### src/rtl/cam_ctrl.sv
// Sequencing controller and round-robin arbiter for a flip-flop based CAM.
// Optional flush support is enabled by defining CAM_FLUSH_EN (adds the flush_req port).
module cam_ctrl #(
  parameter int WIDTH = 8,
  parameter int DEPTH = 8,
  parameter int IDX_W = $clog2(DEPTH)
) (
  input  logic                   clk,
  input  logic                   reset,
`ifdef CAM_FLUSH_EN
  input  logic                   flush_req,
`endif
  input  logic                   ins_req,
  input  logic [WIDTH-1:0]       ins_key,
  output logic                   ins_gnt,
  input  logic                   del_req,
  input  logic [WIDTH-1:0]       del_key,
  output logic                   del_gnt,
  input  logic                   srch_req,
  input  logic [WIDTH-1:0]       srch_key,
  output logic                   srch_gnt,
  output logic [WIDTH-1:0]       ff_data_i,
  output logic [DEPTH-1:0]       ff_load,
  output logic                   ff_rst,
  input  logic [DEPTH*WIDTH-1:0] ff_data_o,
  output logic                   rsp_valid,
  output logic [1:0]             rsp_op,
  output logic                   rsp_hit,
  output logic [IDX_W-1:0]       rsp_idx,
  output logic                   rsp_err,
  output logic [IDX_W:0]         count,
  output logic                   full,
  output logic                   empty
);

  localparam logic [1:0] S_IDLE   = 2'd0;
  localparam logic [1:0] S_LOOKUP = 2'd1;
  localparam logic [1:0] S_EXEC   = 2'd2;

  localparam logic [1:0] OP_INS  = 2'd0;
  localparam logic [1:0] OP_DEL  = 2'd1;
  localparam logic [1:0] OP_SRCH = 2'd2;
`ifdef CAM_FLUSH_EN
  localparam logic [1:0] OP_FLUSH = 2'd3;
`endif

  logic [1:0]       state_reg;
  logic [1:0]       rr_ptr_reg;
  logic [1:0]       op_reg;
  logic [WIDTH-1:0] key_reg;
  logic [DEPTH-1:0] valid_reg;
  logic [DEPTH-1:0] match_reg;
  logic [DEPTH-1:0] match_next;
  logic [IDX_W:0]   count_reg;

  logic [3:0]       req_vec;
  logic [1:0]       cand1;
  logic [1:0]       cand2;
  logic             grant_any;
  logic [1:0]       grant_sel;
  logic [WIDTH-1:0] grant_key;

  logic             ex_hit;
  logic [IDX_W-1:0] hit_idx;
  logic [IDX_W-1:0] free_idx;
  logic [DEPTH-1:0] free_onehot;
  logic [DEPTH-1:0] hit_onehot;

  assign count = count_reg;
  assign full  = (count_reg == (IDX_W+1)'(DEPTH));
  assign empty = (count_reg == '0);

`ifdef CAM_FLUSH_EN
  logic flush_pulse_reg;
  assign ff_rst = reset | flush_pulse_reg;
`else
  assign ff_rst = reset;
`endif

  // Round-robin: try rr_ptr first, then the two requesters after it.
  assign req_vec = {1'b0, srch_req, del_req, ins_req};

  always_comb begin
    cand1     = (rr_ptr_reg == 2'd2) ? 2'd0 : rr_ptr_reg + 2'd1;
    cand2     = (rr_ptr_reg == 2'd0) ? 2'd2 : rr_ptr_reg - 2'd1;
    grant_any = 1'b0;
    grant_sel = 2'd0;
    if (req_vec[rr_ptr_reg]) begin
      grant_any = 1'b1;
      grant_sel = rr_ptr_reg;
    end else if (req_vec[cand1]) begin
      grant_any = 1'b1;
      grant_sel = cand1;
    end else if (req_vec[cand2]) begin
      grant_any = 1'b1;
      grant_sel = cand2;
    end
  end

  always_comb begin
    case (grant_sel)
      OP_DEL:  grant_key = del_key;
      OP_SRCH: grant_key = srch_key;
      default: grant_key = ins_key;
    endcase
  end

  for (genvar gi = 0; gi < DEPTH; gi++) begin : g_match
    assign match_next[gi] = valid_reg[gi] && (ff_data_o[gi*WIDTH +: WIDTH] == key_reg);
  end

  // Lowest-index priority for both the matched entry and the free slot.
  always_comb begin
    hit_idx  = '0;
    free_idx = '0;
    for (int i = DEPTH - 1; i >= 0; i--) begin
      if (match_reg[i]) hit_idx = IDX_W'(i);
      if (!valid_reg[i]) free_idx = IDX_W'(i);
    end
  end

  assign ex_hit      = |match_reg;
  assign free_onehot = DEPTH'(1) << free_idx;
  assign hit_onehot  = DEPTH'(1) << hit_idx;

  always_ff @(posedge clk or posedge reset) begin
    if (reset) begin
      state_reg  <= S_IDLE;
      rr_ptr_reg <= 2'd0;
      op_reg     <= 2'd0;
      key_reg    <= '0;
      valid_reg  <= '0;
      match_reg  <= '0;
      count_reg  <= '0;
      ins_gnt    <= 1'b0;
      del_gnt    <= 1'b0;
      srch_gnt   <= 1'b0;
      ff_data_i  <= '0;
      ff_load    <= '0;
      rsp_valid  <= 1'b0;
      rsp_op     <= 2'd0;
      rsp_hit    <= 1'b0;
      rsp_idx    <= '0;
      rsp_err    <= 1'b0;
`ifdef CAM_FLUSH_EN
      flush_pulse_reg <= 1'b0;
`endif
    end else begin
      ins_gnt   <= 1'b0;
      del_gnt   <= 1'b0;
      srch_gnt  <= 1'b0;
      ff_load   <= '0;
      rsp_valid <= 1'b0;
      rsp_op    <= 2'd0;
      rsp_hit   <= 1'b0;
      rsp_idx   <= '0;
      rsp_err   <= 1'b0;
`ifdef CAM_FLUSH_EN
      flush_pulse_reg <= 1'b0;
`endif
      case (state_reg)
        S_IDLE: begin
`ifdef CAM_FLUSH_EN
          if (flush_req) begin
            flush_pulse_reg <= 1'b1;
            valid_reg       <= '0;
            count_reg       <= '0;
            op_reg          <= OP_FLUSH;
            state_reg       <= S_EXEC;
          end else
`endif
          if (grant_any) begin
            op_reg     <= grant_sel;
            key_reg    <= grant_key;
            rr_ptr_reg <= (grant_sel == 2'd2) ? 2'd0 : grant_sel + 2'd1;
            ins_gnt    <= (grant_sel == OP_INS);
            del_gnt    <= (grant_sel == OP_DEL);
            srch_gnt   <= (grant_sel == OP_SRCH);
            state_reg  <= S_LOOKUP;
          end
        end
        S_LOOKUP: begin
          match_reg <= match_next;
          state_reg <= S_EXEC;
        end
        S_EXEC: begin
          state_reg <= S_IDLE;
          rsp_valid <= 1'b1;
          rsp_op    <= op_reg;
          case (op_reg)
            OP_INS: begin
              if (ex_hit) begin
                rsp_hit <= 1'b1;
                rsp_idx <= hit_idx;
              end else if (!full) begin
                ff_data_i <= key_reg;
                ff_load   <= free_onehot;
                valid_reg <= valid_reg | free_onehot;
                count_reg <= count_reg + 1'b1;
                rsp_idx   <= free_idx;
              end else begin
                rsp_err <= 1'b1;
              end
            end
            OP_DEL: begin
              if (ex_hit) begin
                valid_reg <= valid_reg & ~hit_onehot;
                count_reg <= count_reg - 1'b1;
                rsp_hit   <= 1'b1;
                rsp_idx   <= hit_idx;
              end
            end
            OP_SRCH: begin
              rsp_hit <= ex_hit;
              rsp_idx <= ex_hit ? hit_idx : '0;
            end
            default: ;
          endcase
        end
        default: state_reg <= S_IDLE;
      endcase
    end
  end

endmodule

### config.mk
export PLATFORM = ihp-sg13g2
export DESIGN_NAME = cam_ctrl
export DESIGN_NICKNAME = d
export VERILOG_FILES = /design/src/rtl/cam_ctrl.sv
export SDC_FILE = /design/constraint.sdc
export NUM_CORES = 1
export LEC_CHECK = 0
export BUFFER_PORTS_ARGS = -buffer_cell sg13g2_buf_2
export CAP_MARGIN = 0
export CORE_ASPECT_RATIO = 0.75
export CORE_MARGIN = 20
export CORE_UTILIZATION = 55
export DETAILED_ROUTE_END_ITERATION = 6
export PLACE_DENSITY = 0.93
export SKIP_LAST_GASP = 1
export SLEW_MARGIN = 20
export SYNTH_ARGS = -nofsm -noshare
export SYNTH_HDL_FRONTEND = slang
export SYNTH_SLANG_ARGS = --single-unit
### constraint.sdc
create_clock -name clk -period 2.3 [get_ports clk]
set_input_delay 0.345 -clock clk [delete_from_list [all_inputs] [get_ports clk]]
set_output_delay 0.345 -clock clk [all_outputs]
set_load 0.02 [all_outputs]
After elaboration in Yosys (flattened, before gate mapping)
Index checks and enable logic that the tools add are counted. Widths: inputs -> output; s select.

Register bits after elaboration: 61. Output and inout bits: 34. Bits of input ports: 93.

Bitwise operators: 5. Magnitude comparators: 3. Add/subtract/negate cells: 5. Muxes and demuxes: 66. Eq/ne operators: 20. Shift operators: 2. Reduce and logical (&&, ||, !) cells: 20.

Operators with widths (number): $eq 8x8->1 (8); $mux 3 (20); $mux 8 (7); $pmux 8 s2 (2); $mux 1 (19); $mux 2 (8); $shl 1x3->8 const A (2); $mux 4 (3); $lt 2x3->1 const B (3); $and 8x8->8 (1); $eq 2x2->1 const B (4); $logic_and 1x1->1 (8); $logic_not 2->1 (4); $ne 2x2->1 const B (4); $not 8->8 (1); $or 8x8->8 (1); $pmux 4 s2 (1); $reduce_or 8->1 (1); $bmux 1 s2 (3); $eq 2x1->1 const B (3); $pmux 3 s2 (1); $reduce_and 5->1 (1); $add 2x1->2 const B (2); $add 4x1->4 const B (1); other kinds (11) (13).

Longest topological paths before layout
Gate-level depths: netlist (run 1).

Depth in word-level cells: 13. Depth in mapped cells: 7. Mapped depth without buffers: 6.

Worst setup path before layout (run 1)
Ideal clock, no wire load.

Path kind: flip-flop to flip-flop. Start: reg match_reg[0]. End: reg ff_data_i[5]. Library setup time: 123 ps. Path buffers: 1. Slack: 1169 ps. Cell stages (with the launch flop): 6. Arrival: 1008 ps. Path through: dfrbpq_1 -> nor4_2 -> and4_1 -> nor2b_2 -> buf_8 -> mux2_1.

Longest elaborated chain between the ends: 3.

RTL lines: from (decl) (RTL line 52) `logic [DEPTH-1:0] match_reg;`; from (signal assigned) (RTL line 183) `match_reg <= match_next;`; $reduce_or 8->1 (RTL line 122) `assign ex_hit = |match_reg;`; $not 1->1 (no source line); $reduce_and 4->1 (no source line); to (signal assigned) (RTL line 196) `ff_data_i <= key_reg;`; to (decl) (RTL line 22) `output logic [WIDTH-1:0] ff_data_i,`.

No other way between the ends. A chain may end at the register's enable or synchronous reset.

Final worst setup path (run 1)
Start: reg match_reg[0]. End: reg ff_data_i[6].

Same word-level chain as after synthesis.

==> results of run 1 <==
-- stage by stage --
stage	power [W]	instances	worst slack, ps	instance area (sq um)	util [%]
2_1_floorplan	0.00312	354	695	6120	-
3_3_place_gp	0.00352	488	967	7290	69.0
3_5_place_dp	0.00359	488	869	7290	69.0
4_1_cts	0.00443	509	848	7700	72.9
5_1_grt	0.00464	509	747	7700	72.9
6_report	0.00443	509	830	7700	72.9
-- path summary, 6_finish.rpt --
check | to | slack, ps | cells past startpoint
min in group asynchronous | count[1]$_DFFE_PP0P_ | 460 | 3
max in group asynchronous | ff_data_i[6]$_DFFE_PP0P_ | 1350 | 5
hold / removal | key_reg[7]$_DFFE_PP0P_ | 220 | 3
setup / recovery | ff_data_i[6]$_DFFE_PP0P_ | 830 | 5
setup reg to reg | ff_data_i[6]$_DFFE_PP0P_ | 830 | 5
hold reg to reg | count[2]$_DFFE_PP0P_ | 310 | 1
-- placed cells by master, fill, tap and decap left out, types with 11 or more instances in the layout --
master    count
xnor2_1      21
o21ai_1      31
dfrbpq_1     60
xor2_1       48
nand4_1      14
nor2_1       15
nand2_1      22
and2_1       11
buf_8        16
inv_1        22
a21oi_1      14
a22oi_1      18
buf_1        23
buf_2       127
-- final cells by class --
| type | count | area, sq um | share of cell area, % |
|---|---|---|---|
| Sequential cell | 60 | 2940 | 38.2 |
| Inverter | 18 | 98.0 | 1.27 |
| Multi-Input combinational cell | 260 | 2930 | 38.1 |
| Clock buffer | 17 | 392 | 5.09 |
| Clock inverter | 4 | 21.8 | 0.283 |
| Timing Repair Buffer | 150 | 1320 | 17.1 |
-- worst register-to-register path: stages (launching register included) --
cell and delay [ps]:
dfrbpq_1 240, nor4_2 250, and4_1 220, nor2b_2 180, buf_1 240, mux2_1 220
-- metal layers --
layer   vias to the layer above  track usage, %
Metal1                     1575               -
Metal2                     1404            22.7
Metal3                       80            15.9
Metal4                        0               0
Metal5                        -               0
-- logic make-up (layout without fill, tap and decap cells) --
family                    after synthesis  after routing  share of synthesized area (%)
xor gates and xnor gates               69             69                           16.4
and+or+nand+nor                       113            113                           17.7
buffers and inverters                  34            189                           4.06
muxes                                   8              8                           2.37
DFF                                    60             60                           48.0
AOI/OAI and AO/OA                      70             70                           11.4
-- power by group through the flow --
stage                     combinational (W)  clock [W]  sequential, W
after floorplan                     0.00102          0        0.00210
after global placement              0.00142          0        0.00210
after detailed placement            0.00148          0        0.00211
after CTS                           0.00150   0.000827        0.00210
after global routing                0.00164   0.000867        0.00214
final                               0.00151   0.000813        0.00211
-- Yosys cell counts --
cell      instances
and4_1            1
nand3_1           1
or4_1             1
a22oi_1          18
inv_1            18
and3_1            2
buf_8             1
a21o_1            4
mux2_1            8
nor4_2            3
nor3_1           10
nand2b_2          2
nor2_1           15
and2_1           11
a21oi_2           2
a221oi_1          1
buf_2             6
buf_4             1
nand4_1          14
a21oi_1          14
or2_1             4
nor2_2            1
xnor2_1          21
nor2b_2           1
nand2b_1          8
nand2_1          22
dfrbpq_1         60
nand3b_1          4
o21ai_1          31
nor2b_1           5
buf_1             8
xor2_1           48
nor4_1            8
==> impl_metrics.csv, run 1 <==
group,metric,value,unit
cts,clk_pin_slew,30,ps
hold_path,min_from,"ins_key[7]",
timing,holdWs,218,ps
setup_path,cp_max_fo,8,
place,hpwl,12300,um
global_routing,antenna_found_initial,0,
yosys,syn-num-nets,447,
power,power_frac_clock,18.4,%
cts,postCtsHoldBufs,0,
global_routing,gr-total-overflow,0,
outcome,status,"finished with violations",
floorplan,rows,23,
layout,fin_nets,600,
timing,setup_tns,0,ps
setup_path,cp.required,2500,ps
layout,area_growth,25.9,%
route,wirelength,14900,um
cts,cts_tree,"done",
floorplan,start_util,57.9,%
timing,drv_fanout,1,
timing,tightestPinTransition,377,ps
global_routing,grt.total_usage,9.44,%
timing,skew,5.06,ps
timing,min_period,1470,ps
power,pwr-share-seq,47.6,%
route,drc,0,
setup_path,crit_type,"reg -> reg",
layout,antennaDiodeCount,0,
route,highest_layer,"Metal4",
floorplan,die_area,21200,sq um
cts,cts_root_buffer,"buf_4",
place,io_buffer_count,126,
place,place_congestion,0.620,
floorplan,fp.dieW,162,um
yosys,synth-seq-area-share,48.0,%
power,powerDensity,575,nW/um^2
setup_path,slowest_stage,"nor4_2",
setup_path,path_delay_family,"simple AND/OR/NAND/NOR gates",
yosys,ys_ff_latch,60,
global_routing,grt_pass1_vias,3214,
cts,cts-resized-gates,0,
route,drt-initial-drc-count,203,
yosys,yosysTopAreaCellShare,48.0,%
route,vias,3059,
timing,fmax,0.680,GHz
cts,insertion_delay,330,ps
timing,slew_viol_final,0,
floorplan,tap_cells,0,
setup_path,cp_num_buf_inv,1,
global_routing,grt_max_degree,17,
setup_path,crit_path_max_incr_delay,250,ps
cts,post-cts-setup-buffer-count,0,
timing,relSlewSlack,85.0,%
route,ant_nets,0,
power,p_comb_share,34.1,%
power,cellInternalPower,0.00306,W
route,routed-wl-metal3,6880,um
setup_path,crit-reg2reg-launch,"match_reg[0]$_DFFE_PP0P_",
floorplan,die_h,131,um
yosys,syn_avg_cell_area,17.3,sq um
yosys,netlist_top_cells_area,"dfrbpq_1 48%, xor2_1 11%, xnor2_1 5.0%",
yosys,postSynthCellCount,354,
power,switching_share,30.9,%
power,leakage,235,nW
route,wirelength_metal2,7500,um
hold_path,hp-class,"in -> reg",
route,dr.pass1.iters,4,
layout,nFillCells,461,
cts,cts_buffers,17,
yosys,yosysUniqueCellTypes,33,
yosys,syn-cell-area,6120,sq um
floorplan,ios,127,
route,drt-wirelength-per-cell,29.2,um
setup_path,setup.worst_path.start,"match_reg[0]$_DFFE_PP0P_",
setup_path,critPathLaunchType,"flop",
setup_path,arrival,1670,ps
timing,finalCritPeriodShare,63.9,%
cts,htreeDepth,4,
yosys,yosys.area.top_type,"dfrbpq_1",
floorplan,core_area,10600,sq um
power,vdd.ir_drop.worst,12.5,mV
timing,rsz0062_at_grt,"no",
global_routing,grt_pass1_wl,22400,um
timing,hold_viol_final,0,
cts,cts.sinks,60,
timing,setup_viol,0,
setup_path,worstSetupEndpointType,"flop",
route,via_per_inst,6.01,
outcome,violations,"fanout limit",
setup_path,cp_cell_sequence,"nor4_2 -> and4_1 -> nor2b_2 -> buf_1 -> mux2_1",
layout,drive_gt1_share,30.1,%
power,p_switching,0.00137,W
yosys,synth_warnings,1,
flow_run,cap_violations,0,
route,wl_metal4,473,um
cts,cts_buffer_depth,2,
Note: power is estimated with default switching activity, not from simulation.
==> run 2, diff against run 1 <==
Settings changed: CORE_UTILIZATION 55 to 47, PLACE_DENSITY 0.93 to 0.84.
Clock period 2.3 ns to 1.3 ns, I/O delays scaled along.
==> run 2 against run 1 <==
The run still ends with fanout limit unresolved; sequential share of layout area decreased by 1.1 points; via count increased by 1.2%; clock skew increased by 1.2 ps; fmax increased by 16%; non-clock buffer count increased by 18; global-route usage decreased by 1.1 points; register-to-register slack got worse by 800 ps; clock power increased by 77%.
==> impl_metrics.csv, run 2 (same netlist as run 1, synthesis figures left out) <==
group,metric,value,unit
cts,cts.sinks,60,
cts,clk_pin_slew,30,ps
global_routing,grt_pass1_wl,22100,um
cts,cts_buffer_depth,2,
outcome,violations,"fanout limit",
timing,finalCritPeriodShare,97.7,%
setup_path,arrival,1480,ps
hold_path,hp-class,"in -> reg",
place,dp.cells,504,
setup_path,critPathLaunchType,"flop",
place,hpwl,12400,um
power,powerDensity,1010,nW/um^2
global_routing,grt_max_degree,17,
route,drt-initial-drc-count,154,
layout,fin_nets,618,
setup_path,crit_path_max_incr_delay,220,ps
setup_path,path_delay_family,"simple AND/OR/NAND/NOR gates",
timing,tightestPinTransition,237,ps
cts,cts_root_buffer,"buf_4",
setup_path,cp.required,1510,ps
route,vias,3097,
route,wl_metal4,394,um
floorplan,fp.dieW,172,um
layout,nFillCells,609,
timing,drv_fanout,1,
timing,hold_viol_final,0,
setup_path,crit-reg2reg-launch,"match_reg[7]$_DFFE_PP0P_",
layout,drive_gt1_share,31.9,%
timing,slew_viol_final,0,
power,fin_total_pwr,0.00801,W
layout,fin_util,63.8,%
layout,final_cell_mix,"132 x buf_2, 59 x dfrbpq_1, 48 x xor2_1",
cts,cts_tree,"done",
timing,relSlewSlack,90.5,%
floorplan,die_h,139,um
power,vdd.ir_drop.worst,15.9,mV
floorplan,ios,127,
route,ant_nets,0,
place,io_buffer_count,126,
global_routing,gr-total-overflow,0,
setup_path,cp_num_buf_inv,1,
place,place_congestion,0.572,
setup_path,cp_cell_sequence,"nor4_2 -> and4_1 -> nor2b_2 -> buf_4 -> mux2_1",
cts,cts_buffers,17,
hold_path,min_from,"ins_key[5]",
floorplan,tap_cells,0,
setup_path,crit_type,"reg -> reg",
route,drt-wirelength-per-cell,28.6,um
timing,setup_viol,0,
route,drc,0,
setup_path,cp_max_fo,8,
setup_path,r2r_end,"ff_data_i[1]$_DFFE_PP0P_",
route,dr.pass1.iters,4,
cts,htreeDepth,4,
floorplan,die_area,23800,sq um
floorplan,rows,25,
floorplan,start_util,49.2,%
timing,min_period,1270,ps
outcome,status,"finished with violations",
layout,multi_input_area,2940,sq um
layout,final_common_cell,"buf_2",
global_routing,antenna_found_initial,0,
route,via_per_inst,5.88,
layout,fin_cells,527,
layout,antennaDiodeCount,0,
timing,setup_tns,0,ps
hold_path,hold_depth,3,
setup_path,slowest_stage,"nor4_2",
setup_path,ff2ff_setup_slack,30,ps
setup_path,worstSetupEndpointType,"flop",
route,wirelength,15100,um
route,routed-wl-metal3,7060,um
layout,regArea,2940,sq um
timing,holdWs,67.0,ps
route,wirelength_metal2,7620,um
timing,skew,6.29,ps
flow_run,cap_violations,0,
hold_path,hold_end,"key_reg[5]$_DFFE_PP0P_",
floorplan,core_area,12400,sq um
setup_path,ff2ff_path_depth,5,
power,leakage,340,nW
global_routing,grt.total_usage,8.38,%
cts,insertion_delay,330,ps
layout,area_growth,29.5,%
timing,fmax,0.787,GHz
global_routing,grt_pass1_vias,3284,
==> run 2: report_power, final <==
| group | total [W] | switching, W | internal, W |
|---|---|---|---|
| combinational | 0.00279 | 0.00149 | 0.00130 |
| sequential | 0.00378 | 0.000442 | 0.00334 |
| clock | 0.00144 | 0.000510 | 0.000933 |
==> run 2: worst max-delay path by stage <==
stage / start / to / slack (ps) / cells past startpoint
global placement: match_reg[5]$_DFFE_PP0P_ / ff_data_i[7]$_DFFE_PP0P_ / 90 / 5
global route: match_reg[7]$_DFFE_PP0P_ / rsp_idx[0]$_DFF_PP0_ / -8 / 6
finish: match_reg[7]$_DFFE_PP0P_ / ff_data_i[1]$_DFFE_PP0P_ / 30 / 5
detailed placement: match_reg[5]$_DFFE_PP0P_ / ff_data_i[6]$_DFFE_PP0P_ / 10 / 5
floorplan: match_reg[0]$_DFFE_PP0P_ / ff_data_i[5]$_DFFE_PP0P_ / 170 / 5
CTS: match_reg[5]$_DFFE_PP0P_ / ff_data_i[1]$_DFFE_PP0P_ / 3 / 5
==> run 2: final cells by class <==
cell class                      count  area share, %
Sequential cell                    60           37.1
Multi-Input combinational cell    260           37.1
Timing Repair Buffer              168           19.3
Clock buffer                       17           4.95
Inverter                           18           1.26
Clock inverter                      4          0.275
==> run 2: routing by layer <==
metal | track usage, % | part of all wire [%] | vias to the layer above
Metal5 | 0 | 0 | -
Metal4 | 0.189 | 2.6 | 0
Metal3 | 14.2 | 47 | 76
Metal2 | 19.7 | 51 | 1407
Metal1 | - | - | 1614
==> run 2: per-stage QoR <==
step                      area (sq um)  worst slack (ps)
after detailed placement          7480              10.6
after global placement            7480              90.5
after global routing              7920             -7.62
after floorplan                   6120               169
final                             7920              29.8
after CTS                         7900              3.05
==> run 2: worst min-delay path, delay by kind of cell <==
| family | cells | cell delay [ps] |
|---|---|---|
| compound gates | 2 | 80 |
| buf+inv | 1 | 50 |
==> run 2: what timing repair did <==
action / CTS / global route
hold buffers: 0 / 0
setup buffers: 0 / 2
resized for setup: 0 / 3
endpoints found under the setup margin: 0 / 12
==> run 3, diff against run 2 <==
--- a/config.mk
+++ b/config.mk
@@ -12,5 +12,5 @@
 export CORE_UTILIZATION = 47
 export DETAILED_ROUTE_END_ITERATION = 6
-export PLACE_DENSITY = 0.84
+export PLACE_DENSITY = 0.76
 export SKIP_LAST_GASP = 1
 export SLEW_MARGIN = 20
==> constraint.sdc (replaced) <==
create_clock -name clk -period 1.3 [get_ports clk]
set_input_delay 0.065 -clock clk [delete_from_list [all_inputs] [get_ports clk]]
set_output_delay 0.065 -clock clk [all_outputs]
set_load 0.02 [all_outputs]
==> run 3 against run 2 <==
The run still ends with fanout limit unresolved; setup slack improved by 53 ps; routed wire length rose by 2.9%; flip-flop and latch count did not move; global-route usage rose by 0.48 points; worst hold slack got worse by 53 ps; die area did not move; cell count rose by 4.0%; largest power group unchanged; sequential share of layout area fell by 1.8 points; sequential power fell by 2%; critical path depth did not move; first-iteration DRC count fell by 6.5%.
==> impl_metrics.csv, run 3 (same netlist as run 1, synthesis figures left out) <==
group,metric,value,unit
floorplan,rows,25,
hold_path,hold_depth,4,
layout,fin_nets,639,
place,io_buffer_count,126,
layout,final_cell_mix,"130 x buf_2, 59 x dfrbpq_1, 48 x xor2_1",
timing,finalCritPeriodShare,93.6,%
cts,cts_tree,"done",
layout,fin_cells,548,
setup_path,crit-reg2reg-launch,"match_reg[5]$_DFFE_PP0P_",
power,pwr-share-seq,46.4,%
route,vias,3171,
cts,clk_pin_slew,30,ps
global_routing,grt.total_usage,8.87,%
cts,cts_buffers,17,
place,place_congestion,0.578,
layout,nFillCells,598,
layout,drive_gt1_share,30.1,%
floorplan,tap_cells,0,
timing,relSlewSlack,88.0,%
layout,fin_util,67.0,%
timing,tightestPinTransition,302,ps
route,drt-initial-drc-count,144,
power,switching_share,30.1,%
global_routing,grt_max_degree,17,
cts,cts_root_buffer,"buf_4",
timing,drv_fanout,1,
power,vdd.ir_drop.worst,10.5,mV
layout,final_common_cell,"buf_2",
place,dp.cells,497,
timing,rsz0062_at_grt,"no",
cts,insertion_delay,330,ps
route,wirelength,15500,um
outcome,status,"finished with violations",
power,leakage,321,nW
flow_run,cap_violations,0,
timing,fmax,0.822,GHz
floorplan,start_util,49.2,%
power,powerDensity,964,nW/um^2
hold_path,min_from,"ff_data_o[4]",
setup_path,ff2ff_path_depth,5,
global_routing,antenna_found_initial,0,
layout,area_growth,36.1,%
global_routing,grt_pass1_wl,23300,um
global_routing,grt_pass1_vias,3319,
power,p_switching,0.00242,W
global_routing,gr-total-overflow,0,
setup_path,worstSetupEndpointType,"flop",
route,ant_nets,0,
timing,skew,1.73,ps
cts,cts.sinks,60,
outcome,violations,"fanout limit",
floorplan,core_area,12400,sq um
place,hpwl,12100,um
layout,antennaDiodeCount,0,
timing,setup_viol,0,
setup_path,crit_type,"reg -> reg",
timing,slew_viol_final,0,
cts,cts_buffer_depth,2,
cts,htreeDepth,4,
timing,setup_tns,0,ps
timing,min_period,1220,ps
setup_path,cp.required,1510,ps
setup_path,critPathLaunchType,"flop",
route,drt-wirelength-per-cell,28.3,um
timing,hold_viol_final,0,
power,cellInternalPower,0.00561,W
setup_path,ff2ff_setup_slack,80,ps
hold_path,hp-class,"in -> reg",
setup_path,r2r_end,"ff_data_i[3]$_DFFE_PP0P_",
power,p_comb_share,35.5,%
floorplan,fp.dieW,172,um
floorplan,ios,127,
route,dr.pass1.iters,4,
route,drc,0,
setup_path,cp_max_fo,8,
power,power_frac_clock,18.1,%
route,via_per_inst,5.79,
setup_path,arrival,1430,ps
floorplan,die_area,23800,sq um
hold_path,hold_end,"match_reg[0]$_DFFE_PP0P_",
floorplan,die_h,139,um
-- run 3: routing by layer --
metal	vias up	GRT usage, %	routed length, um
Metal5	-	0	0
Metal4	0	0	308
Metal3	70	14.5	6960
Metal2	1440	21.7	8240
Metal1	1661	-	-
-- run 3: repair_timing --
item                       in CTS  in global routing
resized for setup               0                  1
hold buffers                   27                  0
setup buffers                   0                  3
setup endpoints to repair       0                  9
hold endpoints to repair       11                  0
-- run 3: cell type report --
cell class              count  area (sq um)  share of cell area (%)
inverters                  18          99.8                    1.20
clock buffers              17           392                    4.71
flip-flops and latches     60          2940                    35.3
clock inverters             4          21.8                   0.262
repair buffers            189          1940                    23.3
multi-input cells         260          2930                    35.2
-- run 3: worst max path at each step --
stage / start / end / slack [ps] / depth (start not counted)
3_3_place_gp: match_reg[5]$_DFFE_PP0P_ / ff_data_i[7]$_DFFE_PP0P_ / 110 / 5
3_5_place_dp: state_reg[0]$_DFFE_PP0P_ / ff_data_i[3]$_DFFE_PP0P_ / 70 / 6
5_1_grt: state_reg[0]$_DFFE_PP0P_ / ff_data_i[3]$_DFFE_PP0P_ / 2 / 6
6_report: match_reg[5]$_DFFE_PP0P_ / ff_data_i[3]$_DFFE_PP0P_ / 80 / 5
2_1_floorplan: match_reg[0]$_DFFE_PP0P_ / ff_data_i[5]$_DFFE_PP0P_ / 170 / 5
4_1_cts: state_reg[0]$_DFFE_PP0P_ / ff_data_i[3]$_DFFE_PP0P_ / 60 / 6
-- run 3: worst max-delay path: stages (launching register included) --
cell      delay, ps
dfrbpq_1        210
nor4_2          190
and4_1          210
nor2b_2         200
buf_8           130
mux2_1          160
-- run 3: metrics by stage --
step	total power, W	hold WS (ps)	setup WS [ps]	area (sq um)
after floorplan	0.00552	193	169	6120
after global placement	0.00643	260	108	7450
after detailed placement	0.00650	260	73.6	7450
after CTS	0.00803	3.48	64.9	8300
after global routing	0.00845	2.39	1.92	8320
final	0.00803	14.2	83.1	8320
-- run 3: power groups by stage --
| stage | Sequential, W | Clock, W | Combinational [W] |
|---|---|---|---|
| after floorplan | 0.00372 | 0 | 0.00180 |
| after global placement | 0.00373 | 0 | 0.00269 |
| after detailed placement | 0.00375 | 0 | 0.00276 |
| after CTS | 0.00373 | 0.00147 | 0.00283 |
| after global routing | 0.00379 | 0.00155 | 0.00311 |
| final | 0.00372 | 0.00145 | 0.00285 |
